--- config.mk ---
export PLATFORM = asap7
export DESIGN_NAME = wb_port_arbiter
export DESIGN_NICKNAME = d
export VERILOG_FILES = /design/src/rtl/wb_arb_pkg.sv /design/src/rtl/wb_pend_fifo.sv /design/src/rtl/wb_port_arbiter.sv
export SDC_FILE = /design/constraint.sdc
export NUM_CORES = 1
export LEC_CHECK = 0
export BUFFER_PORTS_ARGS = -buffer_cell BUFx4_ASAP7_75t_R
export CELL_PAD_IN_SITES_DETAIL_PLACEMENT = 0
export CELL_PAD_IN_SITES_GLOBAL_PLACEMENT = 1
export CORE_UTILIZATION = 40
export CORNER = BC
export DETAILED_ROUTE_END_ITERATION = 12
export HOLD_SLACK_MARGIN = 6.0
export PLACE_DENSITY_LB_ADDON = 0.1
export SLEW_MARGIN = 10
export SYNTH_ARGS = -nofsm -noshare
export SYNTH_HDL_FRONTEND = slang
export SYNTH_SLANG_ARGS = --single-unit
--- constraint.sdc ---
# times in ps, capacitances in fF
create_clock -name CLK -period 320 [get_ports CLK]
set_clock_uncertainty 15 [all_clocks]
set_input_delay 32 -clock CLK [delete_from_list [all_inputs] [get_ports CLK]]
set_output_delay 32 -clock CLK [all_outputs]
set_load 2 [all_outputs]
--- src/rtl/wb_arb_pkg.sv ---
// Shared types and constants for the write-back port arbiter.
package wb_arb_pkg;

    typedef struct packed {
        logic [4:0]  rd;
        logic [31:0] data;
    } wb_entry_t;

    typedef enum logic [1:0] {
        DB_ALU = 2'b00,
        DB_MEM = 2'b01,
        DB_PC4 = 2'b10
    } db_data_src_e;

    localparam logic [4:0] REG_ZERO = 5'd0;

endpackage

--- src/rtl/wb_pend_fifo.sv ---
// Pending-result FIFO for late multi-cycle results; exposes per-slot rd/valid
// so the arbiter can answer hazard queries against every buffered entry.
module wb_pend_fifo
    import wb_arb_pkg::*;
#(
    parameter int DEPTH = 2,
    parameter int CW    = $clog2(DEPTH + 1)
) (
    input  logic             CLK,
    input  logic             Reset,
    input  logic             push,
    input  wb_entry_t        push_ent,
    input  logic             pop,
    output wb_entry_t        head,
    output logic [CW-1:0]    count,
    output logic             empty,
    output logic [4:0]       ent_rd [DEPTH],
    output logic [DEPTH-1:0] ent_vld
);

    localparam int PW = (DEPTH > 1) ? $clog2(DEPTH) : 1;
    localparam logic [PW-1:0] LAST = PW'(DEPTH - 1);

    wb_entry_t     mem [DEPTH];
    logic [PW-1:0] rd_ptr;
    logic [PW-1:0] wr_ptr;

    function automatic logic [PW-1:0] next_ptr(input logic [PW-1:0] p);
        return (p == LAST) ? '0 : p + PW'(1);
    endfunction

    always_ff @(posedge CLK or posedge Reset) begin
        if (Reset) begin
            rd_ptr  <= '0;
            wr_ptr  <= '0;
            count   <= '0;
            ent_vld <= '0;
        end else begin
            // push only happens below DEPTH and pop only above 0, so the two
            // slots touched in one cycle are never the same slot
            if (push) begin
                wr_ptr          <= next_ptr(wr_ptr);
                ent_vld[wr_ptr] <= 1'b1;
            end
            if (pop) begin
                rd_ptr          <= next_ptr(rd_ptr);
                ent_vld[rd_ptr] <= 1'b0;
            end
            case ({push, pop})
                2'b10:   count <= count + CW'(1);
                2'b01:   count <= count - CW'(1);
                default: count <= count;
            endcase
        end
    end

    always_ff @(posedge CLK) begin
        if (push) mem[wr_ptr] <= push_ent;
    end

    always_comb begin
        for (int i = 0; i < DEPTH; i++) ent_rd[i] = mem[i].rd;
    end

    assign head  = mem[rd_ptr];
    assign empty = (count == '0);

endmodule

--- src/rtl/wb_port_arbiter.sv ---
// Arbitrates the register-file write port between WB and a multi-cycle unit.
// Optional starvation guard: define WB_STARVE_GUARD_EN.
module wb_port_arbiter
    import wb_arb_pkg::*;
#(
    parameter int DEPTH        = 2,
    parameter int STARVE_LIMIT = 4
) (
    input  logic        CLK,
    input  logic        Reset,
    input  logic        wb_valid,
    input  logic        wb_regwrite,
    input  logic [4:0]  wb_rd,
    input  logic [31:0] wb_data,
    input  logic        mc_valid,
    input  logic [4:0]  mc_rd,
    input  logic [31:0] mc_data,
    output logic        mc_ready,
    input  logic [4:0]  rs,
    input  logic [4:0]  rt,
    output logic        rs_pending,
    output logic        rt_pending,
    output logic        RegWrite,
    output logic [4:0]  WriteReg,
    output logic [31:0] WriteData,
    output logic        wb_stall
);

    localparam int CW = $clog2(DEPTH + 1);
    localparam logic [CW-1:0] DEPTH_C = CW'(DEPTH);

    if (DEPTH < 1 || STARVE_LIMIT < 1) begin : g_bad_cfg
        $error("wb_port_arbiter: DEPTH and STARVE_LIMIT must be >= 1");
    end

    wb_entry_t        head;
    wb_entry_t        push_ent;
    logic [CW-1:0]    count;
    logic             empty;
    logic [4:0]       ent_rd [DEPTH];
    logic [DEPTH-1:0] ent_vld;
    logic             push;
    logic             pop;
    logic             pipe_req;
    logic             room;
    logic             starve_hit;
    logic             grant_head;
    logic             grant_pipe;
    logic             grant_mc;
    logic             forced;
    logic             rs_hit;
    logic             rt_hit;

    wb_pend_fifo #(.DEPTH(DEPTH), .CW(CW)) u_fifo (
        .CLK      (CLK),
        .Reset    (Reset),
        .push     (push),
        .push_ent (push_ent),
        .pop      (pop),
        .head     (head),
        .count    (count),
        .empty    (empty),
        .ent_rd   (ent_rd),
        .ent_vld  (ent_vld)
    );

`ifdef WB_STARVE_GUARD_EN
    localparam int SW = $clog2(STARVE_LIMIT + 1);
    localparam logic [SW-1:0] STARVE_MAX = SW'(STARVE_LIMIT);

    logic [SW-1:0] starve_cnt;

    function automatic logic [SW-1:0] sat_inc(input logic [SW-1:0] v);
        return (v >= STARVE_MAX) ? v : v + SW'(1);
    endfunction

    // counts how long the current head has waited; a new head starts at 0
    always_ff @(posedge CLK or posedge Reset) begin
        if (Reset)              starve_cnt <= '0;
        else if (empty || pop)  starve_cnt <= '0;
        else                    starve_cnt <= sat_inc(starve_cnt);
    end

    assign starve_hit = !empty && (starve_cnt >= STARVE_MAX);
`else
    assign starve_hit = 1'b0;
`endif

    assign pipe_req = wb_valid && wb_regwrite && (wb_rd != REG_ZERO);
    assign room     = (count < DEPTH_C);

    always_comb begin
        grant_head = 1'b0;
        grant_pipe = 1'b0;
        grant_mc   = 1'b0;
        forced     = 1'b0;
        if (starve_hit) begin
            grant_head = 1'b1;
            forced     = 1'b1;
        end else if (pipe_req) begin
            grant_pipe = 1'b1;
        end else if (!empty) begin
            grant_head = 1'b1;
        end else if (mc_valid && mc_rd != REG_ZERO) begin
            grant_mc   = 1'b1;
        end
    end

    // rd==0 results are accepted but never stored; direct grants bypass the buffer
    assign push     = mc_valid && room && (mc_rd != REG_ZERO) && !grant_mc;
    assign pop      = grant_head;
    assign push_ent = '{rd: mc_rd, data: mc_data};

    always_comb begin
        rs_hit = 1'b0;
        rt_hit = 1'b0;
        for (int i = 0; i < DEPTH; i++) begin
            if (ent_vld[i] && ent_rd[i] == rs && rs != REG_ZERO) rs_hit = 1'b1;
            if (ent_vld[i] && ent_rd[i] == rt && rt != REG_ZERO) rt_hit = 1'b1;
        end
    end

    always_comb begin
        RegWrite  = 1'b0;
        WriteReg  = REG_ZERO;
        WriteData = '0;
        if (!Reset) begin
            if (grant_head) begin
                RegWrite  = 1'b1;
                WriteReg  = head.rd;
                WriteData = head.data;
            end else if (grant_pipe) begin
                RegWrite  = 1'b1;
                WriteReg  = wb_rd;
                WriteData = wb_data;
            end else if (grant_mc) begin
                RegWrite  = 1'b1;
                WriteReg  = mc_rd;
                WriteData = mc_data;
            end
        end
    end

    assign mc_ready   = room && !Reset;
    assign wb_stall   = forced && !Reset;
    assign rs_pending = rs_hit && !Reset;
    assign rt_pending = rt_hit && !Reset;

endmodule

==> flow_metrics.py, run 1 <==
metrics = {
    "global_routing": {
        "gr-usage-m2": 0.218,
        "grt_usage": 0.0939,
        "grt_pass1_vias": 5896,
        "grt_max_degree": 57,
        "grt_pass1_wl_um": 2930,
        "grt_use_m4": 0.0235,
        "groute.layer.m3.usage": 0.181,
        "grt_most_used_layer": "M2",
        "overflow": 0,
    },
    "timing": {
        "finalSetupViolCount": 0,
        "max_freq_mhz": 3250,
        "layout_worst_path_cycle_share": 0.961,
        "drv_slew": 0,
        "min_period_ps": 308,
        "finalHoldViolCount": 0,
        "rsz0062_at_grt": "false",
        "worst_pin_slew_ps": 120,
        "finalSetupTns_ps": 0,
        "relSlewSlack": 0.626,
    },
    "logic_synthesis": {
        "synth-async-reset-ratio": 0.0750,
        "yosysWarnings": 1,
        "ys_ff_latch": 80,
        "syn_avg_cell_area_um2": 0.119,
        "synthAdderAreaFrac": 0,
        "synth_top_area_cell": "DFFHQNx1",
        "synthFlopType": "DFFHQNx1",
        "synth_comb_area_leader": "compound AO/OA/AOI/OAI gates",
        "syn_inst": 610,
        "syn-cell-area_um2": 72.8,
        "yosysUniqueCellTypes": 33,
        "synth_xor_area_frac": 0.0418,
        "synth.yosys.seq_area_share": 0.327,
        "synth.area.top_cells": "DFFHQNx1, AND3x1, AO21x1, AO21x2, AO22x1",
        "synth.top_cell.area_share": 0.296,
        "yosys.area_share.simple": 0.216,
        "synth-compound-area-share": 0.289,
    },
    "run": {
        "cap_violations": 0,
    },
    "setup_path": {
        "end_kind": "primary output",
        "critical_path.slowest_cell": "AND4x1",
        "startpoint_type": "flip-flop",
        "cp_data_required_time_ps": 273,
        "arrival_ps": 261,
        "path_cells": "AND2x2 > AND2x2 > AND4x1 > AO22x1 > BUFx4",
        "startpoint": "u_fifo.count[1]",
        "critical_path.top_delay_family": "simple AND/OR/NAND/NOR gates",
        "crit_type": "reg2out",
        "reg2reg_from": "u_fifo.count[0]",
        "crit_fanout": 18,
        "crit_path_frequent_cell": "AND2x2",
        "reg2reg_depth": 5,
        "crit_buf_inv": 1,
        "crit_cells": 5,
        "cpPeakStageDelay_ps": 60,
    },
    "floorplanning": {
        "core-area_um2": 178,
        "core.rowCount": 49,
        "dieArea_um2": 240,
        "ioPinCount": 131,
        "die_x_um": 15.5,
        "fp.dieH_um": 15.5,
        "start_util": 0.409,
    },
    "power_and_ir_drop": {
        "ir_drop_v": 0.00620,
        "p_sw_frac": 0.340,
        "p_int_mw": 1.44,
        "p_switching_mw": 0.739,
        "power.density_nw_per_um2": 23700,
        "p_total_mw": 2.18,
        "pwr-share-seq": 0.381,
        "combPwrFrac": 0.490,
        "leakagePower_nw": 56.5,
        "p_clk_frac": 0.129,
    },
    "clock_tree": {
        "clk_path_buf_depth": 2,
        "cts.sinks": 80,
        "postCtsSetupBuffers": 0,
        "cts_tree": "done",
        "htreeDepth": 3,
        "cts_root_buf": "BUFx4",
        "clk_latency_ps": 48,
        "clk_pin_slew_ps": 20,
        "cts_made_buffers": 9,
    },
    "status": {
        "status": "finished, final reports clean",
    },
    "min_path": {
        "hold_start": "mc_data[9]",
        "hold_path.class": "in2reg",
        "holdPathStages": 4,
    },
    "layout": {
        "diodes": 0,
        "layout-drive-gt1-share": 0.433,
        "final_nets": 870,
        "fin_area_um2": 91.8,
        "areaGrowthSynthToFinish_pct": 26.0,
    },
    "place": {
        "finalWeightedCongestion": 0.556,
        "io_buffers": 129,
        "place_area_um2": 84.7,
        "hpwlAfterDp_um": 1180,
    },
    "detailed_routing": {
        "vias_per_cell": 7.10,
        "firstDrtPassIters": 6,
        "drc_errors": 0,
        "drtIter0Drc": 112,
        "ant_nets": 0,
        "vias": 6270,
        "wirelength_um": 1890,
        "routedWlPerCell_um": 2.14,
    },
}
tightest hold or removal path, stage by stage:
cell and delay, ps:
BUFx2 10, BUFx4 18, AND3x1 11, AO21x2 14
synthesized netlist by cell type (all sizes together) (2+ instances only):
cell type / count
XOR2: 9
XNOR2: 10
NAND2: 37
AO221: 4
AO21: 118
AOI22: 3
AND3: 108
NOR2: 6
DFFASRHQN: 6
AOI21: 2
DFFHQN: 74
OR5: 4
AND2: 8
OA211: 34
BUF: 56
OR3: 3
AO22: 32
AND4: 7
INV: 81
stage by stage:
step / worst slack (ps) / hold slack (ps) / instances / utilization
3_3_place_gp: 34.3 / 29.3 / 798 / 0.476
3_5_place_dp: 31.7 / 29.2 / 798 / 0.476
2_1_floorplan: 103 / 22.6 / 615 / -
5_1_grt: 5.37 / 6.06 / 883 / 0.516
6_report: 12.3 / 8.29 / 883 / 0.516
4_1_cts: 8.90 / 6.07 / 867 / 0.509
sequential cells by signal, summed over array words and instances (netlist names):
register and count:
u_fifo.count 2, u_fifo.wr_ptr 1, u_fifo.rd_ptr 1, u_fifo.mem 74, u_fifo.ent_vld 2
kinds of logic (layout without fill, tap and decap cells):
| kind of cell | after synthesis | after routing |
|---|---|---|
| other | 2 | 7 |
| xor gates and xnor gates | 19 | 19 |
| DFF | 80 | 80 |
| AOI/OAI and AO/OA | 197 | 197 |
| and+or+nand+nor | 175 | 176 |
| buffers and inverters | 137 | 306 |
path summary, 6_finish.rpt:
check | endpoint | slack, ps
worst min register to register | u_fifo.mem[1][0] | 30
worst max register to register | u_fifo.mem[1][5] | 99
worst min-delay path | u_fifo.mem[0][9] | 8
worst max-delay path | WriteData[31] | 12
min in group asynchronous | u_fifo.rd_ptr | 20
max in group asynchronous | u_fifo.wr_ptr | 248
timing repair:
| item | 4_1_cts | 5_1_grt |
|---|---|---|
| endpoints found under the setup margin | 0 | 6 |
| hold endpoints to repair | 80 | 16 |
| resized for setup | 0 | 0 |
| hold buffers | 54 | 15 |
metal layers:
metal	wire, um	part of all wire
M7	0	0
M6	0	0
M5	90	0.048
M4	147	0.078
M3	881	0.47
M2	773	0.41
power by group through the flow:
stage / Sequential (mW) / Clock [mW] / Combinational (mW)
final: 0.828 / 0.281 / 1.07
after global routing: 0.839 / 0.296 / 1.11
after CTS: 0.828 / 0.285 / 1.06
after detailed placement: 0.844 / 0 / 1.04
after global placement: 0.842 / 0 / 1.03
after floorplan: 0.827 / 0 / 0.910
layout make-up:
cell class,instances,area (um2)
repair buffers,210,19.3
well taps,98,2.86
inverters,81,3.54
tie cells,7,0.306
clock inverters,3,0.248
fillers,1004,86.1
flip-flops and latches,80,23.9
clock buffers,12,1.71
multi-input cells,392,39.9
placed cells by master (no fill, tap or decap):
cell type	count
AO21x2	48
AND4x2	1
XNOR2x2	10
TIELOx1	1
BUFx4f	1
AO21x1	70
BUFx4	138
OR4x1	1
TIEHIx1	6
AOI21x1	2
OAI22x1	1
DFFASRHQNx1	6
INVx1	81
BUFx6f	1
AO222x2	1
AOI22x1	3
INVx3	2
OR5x1	4
DFFHQNx1	74
AND4x1	7
XOR2x2	9
AND5x1	1
NOR2x1	6
OR3x1	3
AO22x1	32
BUFx24	1
BUFx2	69
OA21x2	1
AO221x1	4
NAND2x1	34
AND2x2	8
AND3x1	108
INVx5	1
OA211x2	34
NAND2x2	3
BUFx3	11
BUFx12	1
AOI211x1	1
No activity file was read; power rests on OpenSTA's default activity.
==> run 2, diff against run 1 <==
- ABC_AREA: default -> 1
- CTS_CLUSTER_DIAMETER: default -> 15
==> flow_metrics.py, run 2 <==
metrics = {
    "place": {
        "finalWeightedCongestion": 0.534,
        "post-place-cells": 984,
        "place_area_um2": 108,
        "hpwlAfterDp_um": 1460,
        "io_buffers": 129,
    },
    "logic_synthesis": {
        "synth.most_common_cell": "INVx1",
        "synth.top_cell.area_share": 0.227,
        "ys_ff_latch": 80,
        "synth.yosys.seq_area_share": 0.251,
        "synth-async-reset-ratio": 0.0750,
        "yosysUniqueCellTypes": 24,
        "synth.area.top_cells": "DFFHQNx1, NAND3x1, AOI21x1, OAI21x1, NAND2x1",
        "syn_inst": 788,
        "yosysWarnings": 1,
        "syn-cell-area_um2": 95.0,
        "syn_avg_cell_area_um2": 0.121,
        "synth_top_area_cell": "DFFHQNx1",
        "synthFlopType": "DFFHQNx1",
        "synth_commonest_cells": "INVx1, NAND3x1, NAND2x1",
    },
    "detailed_routing": {
        "drc_errors": 0,
        "vias_per_cell": 6.54,
        "wl_m3_um": 1010,
        "drtIter0Drc": 92,
        "firstDrtPassIters": 3,
        "ant_nets": 0,
        "wirelength_um": 2060,
        "wl_m4_um": 122,
        "routedWlPerCell_um": 1.92,
        "drt-m2-wl_um": 853,
        "vias": 7008,
    },
    "setup_path": {
        "rrSetupSlack_ps": 77,
        "crit_path_frequent_cell": "AOI21x1",
        "cpPeakStageDelay_ps": 52,
        "critical_path.top_delay_family": "buffers and inverters",
        "end_kind": "primary output",
        "r2r_end": "u_fifo.wr_ptr",
        "reg2reg_depth": 7,
        "crit_type": "reg2out",
        "critical_path.slowest_cell": "DFFASRHQNx1",
        "arrival_ps": 261,
        "path_cells": "AND2x2 > INVx1 > AOI21x1 > BUFx4f > NAND3x1 > AOI21x1 > BUFx4",
        "cp_data_required_time_ps": 273,
        "crit_fanout": 29,
        "crit_buf_inv": 3,
        "reg2reg_from": "u_fifo.count[1]",
        "startpoint_type": "flip-flop",
    },
    "timing": {
        "worst_pin_slew_ps": 219,
        "relSlewSlack": 0.317,
        "layout_worst_path_cycle_share": 0.961,
        "min_period_ps": 308,
        "max_freq_mhz": 3250,
        "finalHoldViolCount": 0,
        "finalSetupTns_ps": 0,
        "drv_slew": 0,
        "rsz0062_at_grt": "false",
        "finalSetupViolCount": 0,
        "finalHoldWorstSlack_ps": 8.22,
    },
    "floorplanning": {
        "fp.dieH_um": 17.4,
        "dieArea_um2": 303,
        "die_x_um": 17.4,
        "start_util": 0.410,
        "ioPinCount": 131,
        "core-area_um2": 232,
        "core.rowCount": 56,
    },
    "global_routing": {
        "grt_pass1_wl_um": 3320,
        "grt_max_degree": 77,
        "overflow": 0,
        "grt_pass1_vias": 7011,
        "grt_usage": 0.0842,
    },
    "power_and_ir_drop": {
        "ir_drop_v": 0.00907,
        "power.density_nw_per_um2": 22900,
        "leakagePower_nw": 68.7,
    },
    "layout": {
        "final_cell_mix": "BUFx4, INVx1, NAND3x1",
        "final_nets": 1043,
        "final_common_cell": "BUFx4",
        "largest-register": "u_fifo.mem",
        "fin_area_um2": 116,
        "top_regs": "u_fifo.mem x74, u_fifo.count x2, u_fifo.ent_vld x2",
        "layout-drive-gt1-share": 0.272,
        "fillCellCount": 1228,
        "final_util": 0.500,
        "diodes": 0,
        "largest_reg_flops": 74,
        "areaGrowthSynthToFinish_pct": 22.0,
        "stdcell_count": 1071,
    },
    "min_path": {
        "hold_path.class": "in2reg",
        "worstHoldEndpoint": "u_fifo.mem[0][34]",
        "hold_start": "mc_rd[2]",
        "holdPathStages": 4,
    },
    "clock_tree": {
        "clk_path_buf_depth": 2,
        "clk_latency_ps": 47,
        "htreeDepth": 3,
        "cts.sinks": 80,
        "cts_made_buffers": 9,
        "clk_pin_slew_ps": 20,
        "cts_tree": "done",
        "cts_root_buf": "BUFx4",
    },
    "status": {
        "status": "finished, final reports clean",
    },
    "run": {
        "cap_violations": 0,
    },
}
==> run 2: cell types whose count changed in the layout (fill, tap and decap cells not counted), moves of 34 or more <==
cell / change
NAND3x1: +111
AND3x1: -101
AOI21x1: +80
OAI21x1: +78
NOR2x1: +73
NAND2x1: +56
AO21x2: -48
INVx1: +37
OA211x2: -34
==> run 2: cell families (layout without fill, tap and decap cells) <==
| family | after synthesis | after routing | share of synthesized area |
|---|---|---|---|
| and+or+nand+nor | 300 | 300 | 0.365 |
| DFF | 80 | 80 | 0.251 |
| AOI/OAI and AO/OA | 198 | 198 | 0.231 |
| buffers and inverters | 186 | 352 | 0.115 |
| other | 2 | 7 | 0.000921 |
| xor gates and xnor gates | 22 | 22 | 0.0371 |
==> run 2: timing repair <==
| action | CTS | global route |
|---|---|---|
| hold endpoints to repair | 74 | 1 |
| endpoints found under the setup margin | 0 | 11 |
| setup buffers | 0 | 0 |
| hold buffers | 70 | 1 |
| gates resized for setup | 0 | 2 |
==> run 2: metrics by stage <==
stage	power, mW	setup slack (ps)
floorplan	2.10	96.6
global placement	2.25	54.0
detailed placement	2.28	49.6
CTS	2.67	8.53
global route	2.75	3.10
finish	2.66	12.4
==> run 2: worst max path at each step <==
stage	start	end	slack (ps)	depth (start not counted)
floorplan	u_fifo.count[1]	WriteData[26]	97	7
detailed placement	wb_regwrite	WriteData[6]	50	9
CTS	u_fifo.count[1]	WriteData[18]	9	7
global placement	wb_regwrite	WriteData[8]	54	9
global route	u_fifo.count[1]	WriteData[18]	3	7
finish	u_fifo.count[1]	WriteData[18]	12	7
==> run 2: report_power, final <==
part | switching (mW) | internal [mW] | leakage [nW]
sequential | 0.114 | 0.706 | 12.3
clock | 0.139 | 0.245 | 2.64
combinational | 0.891 | 0.560 | 53.8
==> run 2: worst register-to-register path, stage by stage, from the launching register on <==
cell         delay, ps
DFFASRHQNx1         52
AND2x2              24
INVx1                8
AOI21x1              9
BUFx3               25
OAI21x1             14
BUFx6f              34
XOR2x2              48
==> run 2: routing by layer <==
metal,track usage,up-vias,part of all wire
M1,-,2836,-
M2,0.192,3826,0.41
M3,0.173,269,0.49
M4,0.0190,77,0.059
M5,0.0242,0,0.034
M6,0,0,0
M7,0,-,0
==> run 2: cell type report <==
cell class,instances,area [um2],share of cell area
Timing Repair Buffer,217,20.1,0.174
Sequential cell,80,23.9,0.206
Inverter,119,5.23,0.0452
Tap cell,112,3.27,0.0282
Clock buffer,16,2.89,0.0249
Multi-Input combinational cell,520,60.2,0.520
Tie cell,7,0.306,0.00264
==> run 3, diff against run 2 <==
- CORE_ASPECT_RATIO: default -> 0.8
- TNS_END_PERCENT: default -> 30
==> flow_metrics.py, run 3 (synthesis gave the netlist of run 2 again) <==
metrics = {
    "setup_path": {
        "crit_type": "reg2out",
        "rrSetupSlack_ps": 68,
        "end_kind": "primary output",
        "crit_path_frequent_cell": "AOI21x1",
        "cp_data_required_time_ps": 273,
        "reg2reg_depth": 6,
        "path_cells": "AND2x2 > INVx1 > AOI21x1 > BUFx3 > NAND3x1 > AOI21x1 > BUFx4",
        "startpoint_type": "flip-flop",
        "crit_fanout": 9,
        "cpPeakStageDelay_ps": 52,
        "arrival_ps": 255,
        "reg2reg_from": "u_fifo.count[1]",
        "r2r_end": "u_fifo.wr_ptr",
        "critical_path.slowest_cell": "DFFASRHQNx1",
    },
    "timing": {
        "worst_pin_slew_ps": 159,
        "finalSetupTns_ps": 0,
        "relSlewSlack": 0.502,
        "drv_slew": 0,
        "rsz0062_at_grt": "false",
        "layout_worst_path_cycle_share": 0.942,
        "max_freq_mhz": 3320,
        "finalSetupViolCount": 0,
        "min_period_ps": 302,
        "finalHoldViolCount": 0,
    },
    "detailed_routing": {
        "vias": 6952,
        "drtIter0Drc": 73,
        "drc_errors": 0,
        "highest_layer": "M5",
        "vias_per_cell": 6.54,
        "wirelength_um": 2060,
        "routedWlPerCell_um": 1.94,
        "ant_nets": 0,
        "firstDrtPassIters": 3,
        "wl_m4_um": 120,
        "wl_m3_um": 998,
        "drt-m2-wl_um": 862,
    },
    "min_path": {
        "hold_path.class": "in2reg",
        "worstHoldEndpoint": "u_fifo.mem[1][36]",
        "holdPathStages": 4,
        "hold_start": "mc_rd[4]",
    },
    "layout": {
        "final_common_cell": "BUFx4",
        "fillCellCount": 1192,
        "stdcell_count": 1063,
        "final_nets": 1048,
        "diodes": 0,
        "largest_reg_flops": 74,
        "top_regs": "u_fifo.mem x74, u_fifo.count x2, u_fifo.ent_vld x2",
        "final_cell_mix": "BUFx4, INVx1, NAND3x1",
        "final_util": 0.498,
        "areaGrowthSynthToFinish_pct": 21.4,
        "layout-drive-gt1-share": 0.275,
        "largest-register": "u_fifo.mem",
    },
    "floorplanning": {
        "ioPinCount": 131,
        "start_util": 0.410,
        "core.rowCount": 50,
        "die_x_um": 19.2,
        "core-area_um2": 232,
        "fp.dieH_um": 15.8,
        "dieArea_um2": 304,
    },
    "place": {
        "finalWeightedCongestion": 0.563,
        "post-place-cells": 974,
        "io_buffers": 129,
        "hpwlAfterDp_um": 1450,
    },
    "run": {
        "cap_violations": 0,
    },
    "global_routing": {
        "overflow": 0,
        "grt_usage": 0.0862,
        "grt_pass1_vias": 7084,
        "grt_max_degree": 77,
        "grt_pass1_wl_um": 3390,
    },
    "clock_tree": {
        "htreeDepth": 3,
        "cts_root_buf": "BUFx4",
        "cts.sinks": 80,
        "postCtsSetupBuffers": 0,
        "cts_made_buffers": 9,
        "clk_path_buf_depth": 2,
        "cts_tree": "done",
        "clk_pin_slew_ps": 18,
        "clk_latency_ps": 47,
    },
    "power_and_ir_drop": {
        "ir_drop_v": 0.00918,
        "power.density_nw_per_um2": 22400,
        "leakagePower_nw": 68.3,
    },
    "status": {
        "status": "finished, final reports clean",
    },
}
==> run 3: cell count changes in the layout (fill, tap and decap cells not counted), sizes merged <==
cell	before	now
BUF	233	237
==> run 3: worst max path at each step <==
stage / endpoint / from
after floorplan: WriteData[26] / u_fifo.count[1]
after global placement: WriteData[16] / wb_regwrite
after detailed placement: WriteData[23] / wb_regwrite
after CTS: WriteData[25] / u_fifo.count[1]
after global routing: WriteData[25] / u_fifo.count[1]
final: WriteData[25] / u_fifo.count[1]
==> run 3: where the power goes <==
part / total (mW) / internal, mW / switching, mW
clock: 0.303 / 0.169 / 0.133
combinational: 1.45 / 0.561 / 0.891
sequential: 0.824 / 0.707 / 0.117
total: 2.58 / 1.44 / 1.14
==> run 3: routing by layer <==
layer / vias to the layer above / GRT usage
M7: - / 0
M4: 80 / 0.0228
M5: 0 / 0.0228
M1: 2845 / -
M2: 3775 / 0.197
M3: 252 / 0.175
M6: 0 / 0
==> run 3: cell type report <==
class,instances,area [um2],share of cell area
multi-input cells,520,60.2,0.522
flip-flops and latches,80,23.9,0.207
repair buffers,222,20.7,0.179
inverters,119,5.23,0.0454
well taps,100,2.92,0.0253
clock buffers,15,2.13,0.0185
tie cells,7,0.306,0.00265
==> run 3: worst max-delay path: cells and delay by family (launching register included) <==
family / cells / cell delay [ps]
compound gates: 2 / 56
buf+inv: 3 / 65
flops: 1 / 52
simple gates: 2 / 30
==> run 3: through the flow <==
step	hold slack (ps)	setup slack, ps	area, um2	total power [mW]
5_1_grt	6.37	8.30	115	2.68
2_1_floorplan	22.4	96.6	95.2	2.10
6_report	7.91	18.4	115	2.58
3_5_place_dp	25.8	57.2	108	2.28
4_1_cts	6.21	16.9	115	2.59
3_3_place_gp	25.1	59.9	108	2.26
==> run 3: what timing repair did <==
action | CTS | global route
hold endpoints to repair | 80 | 1
resized for setup | 0 | 0
hold buffers | 73 | 1
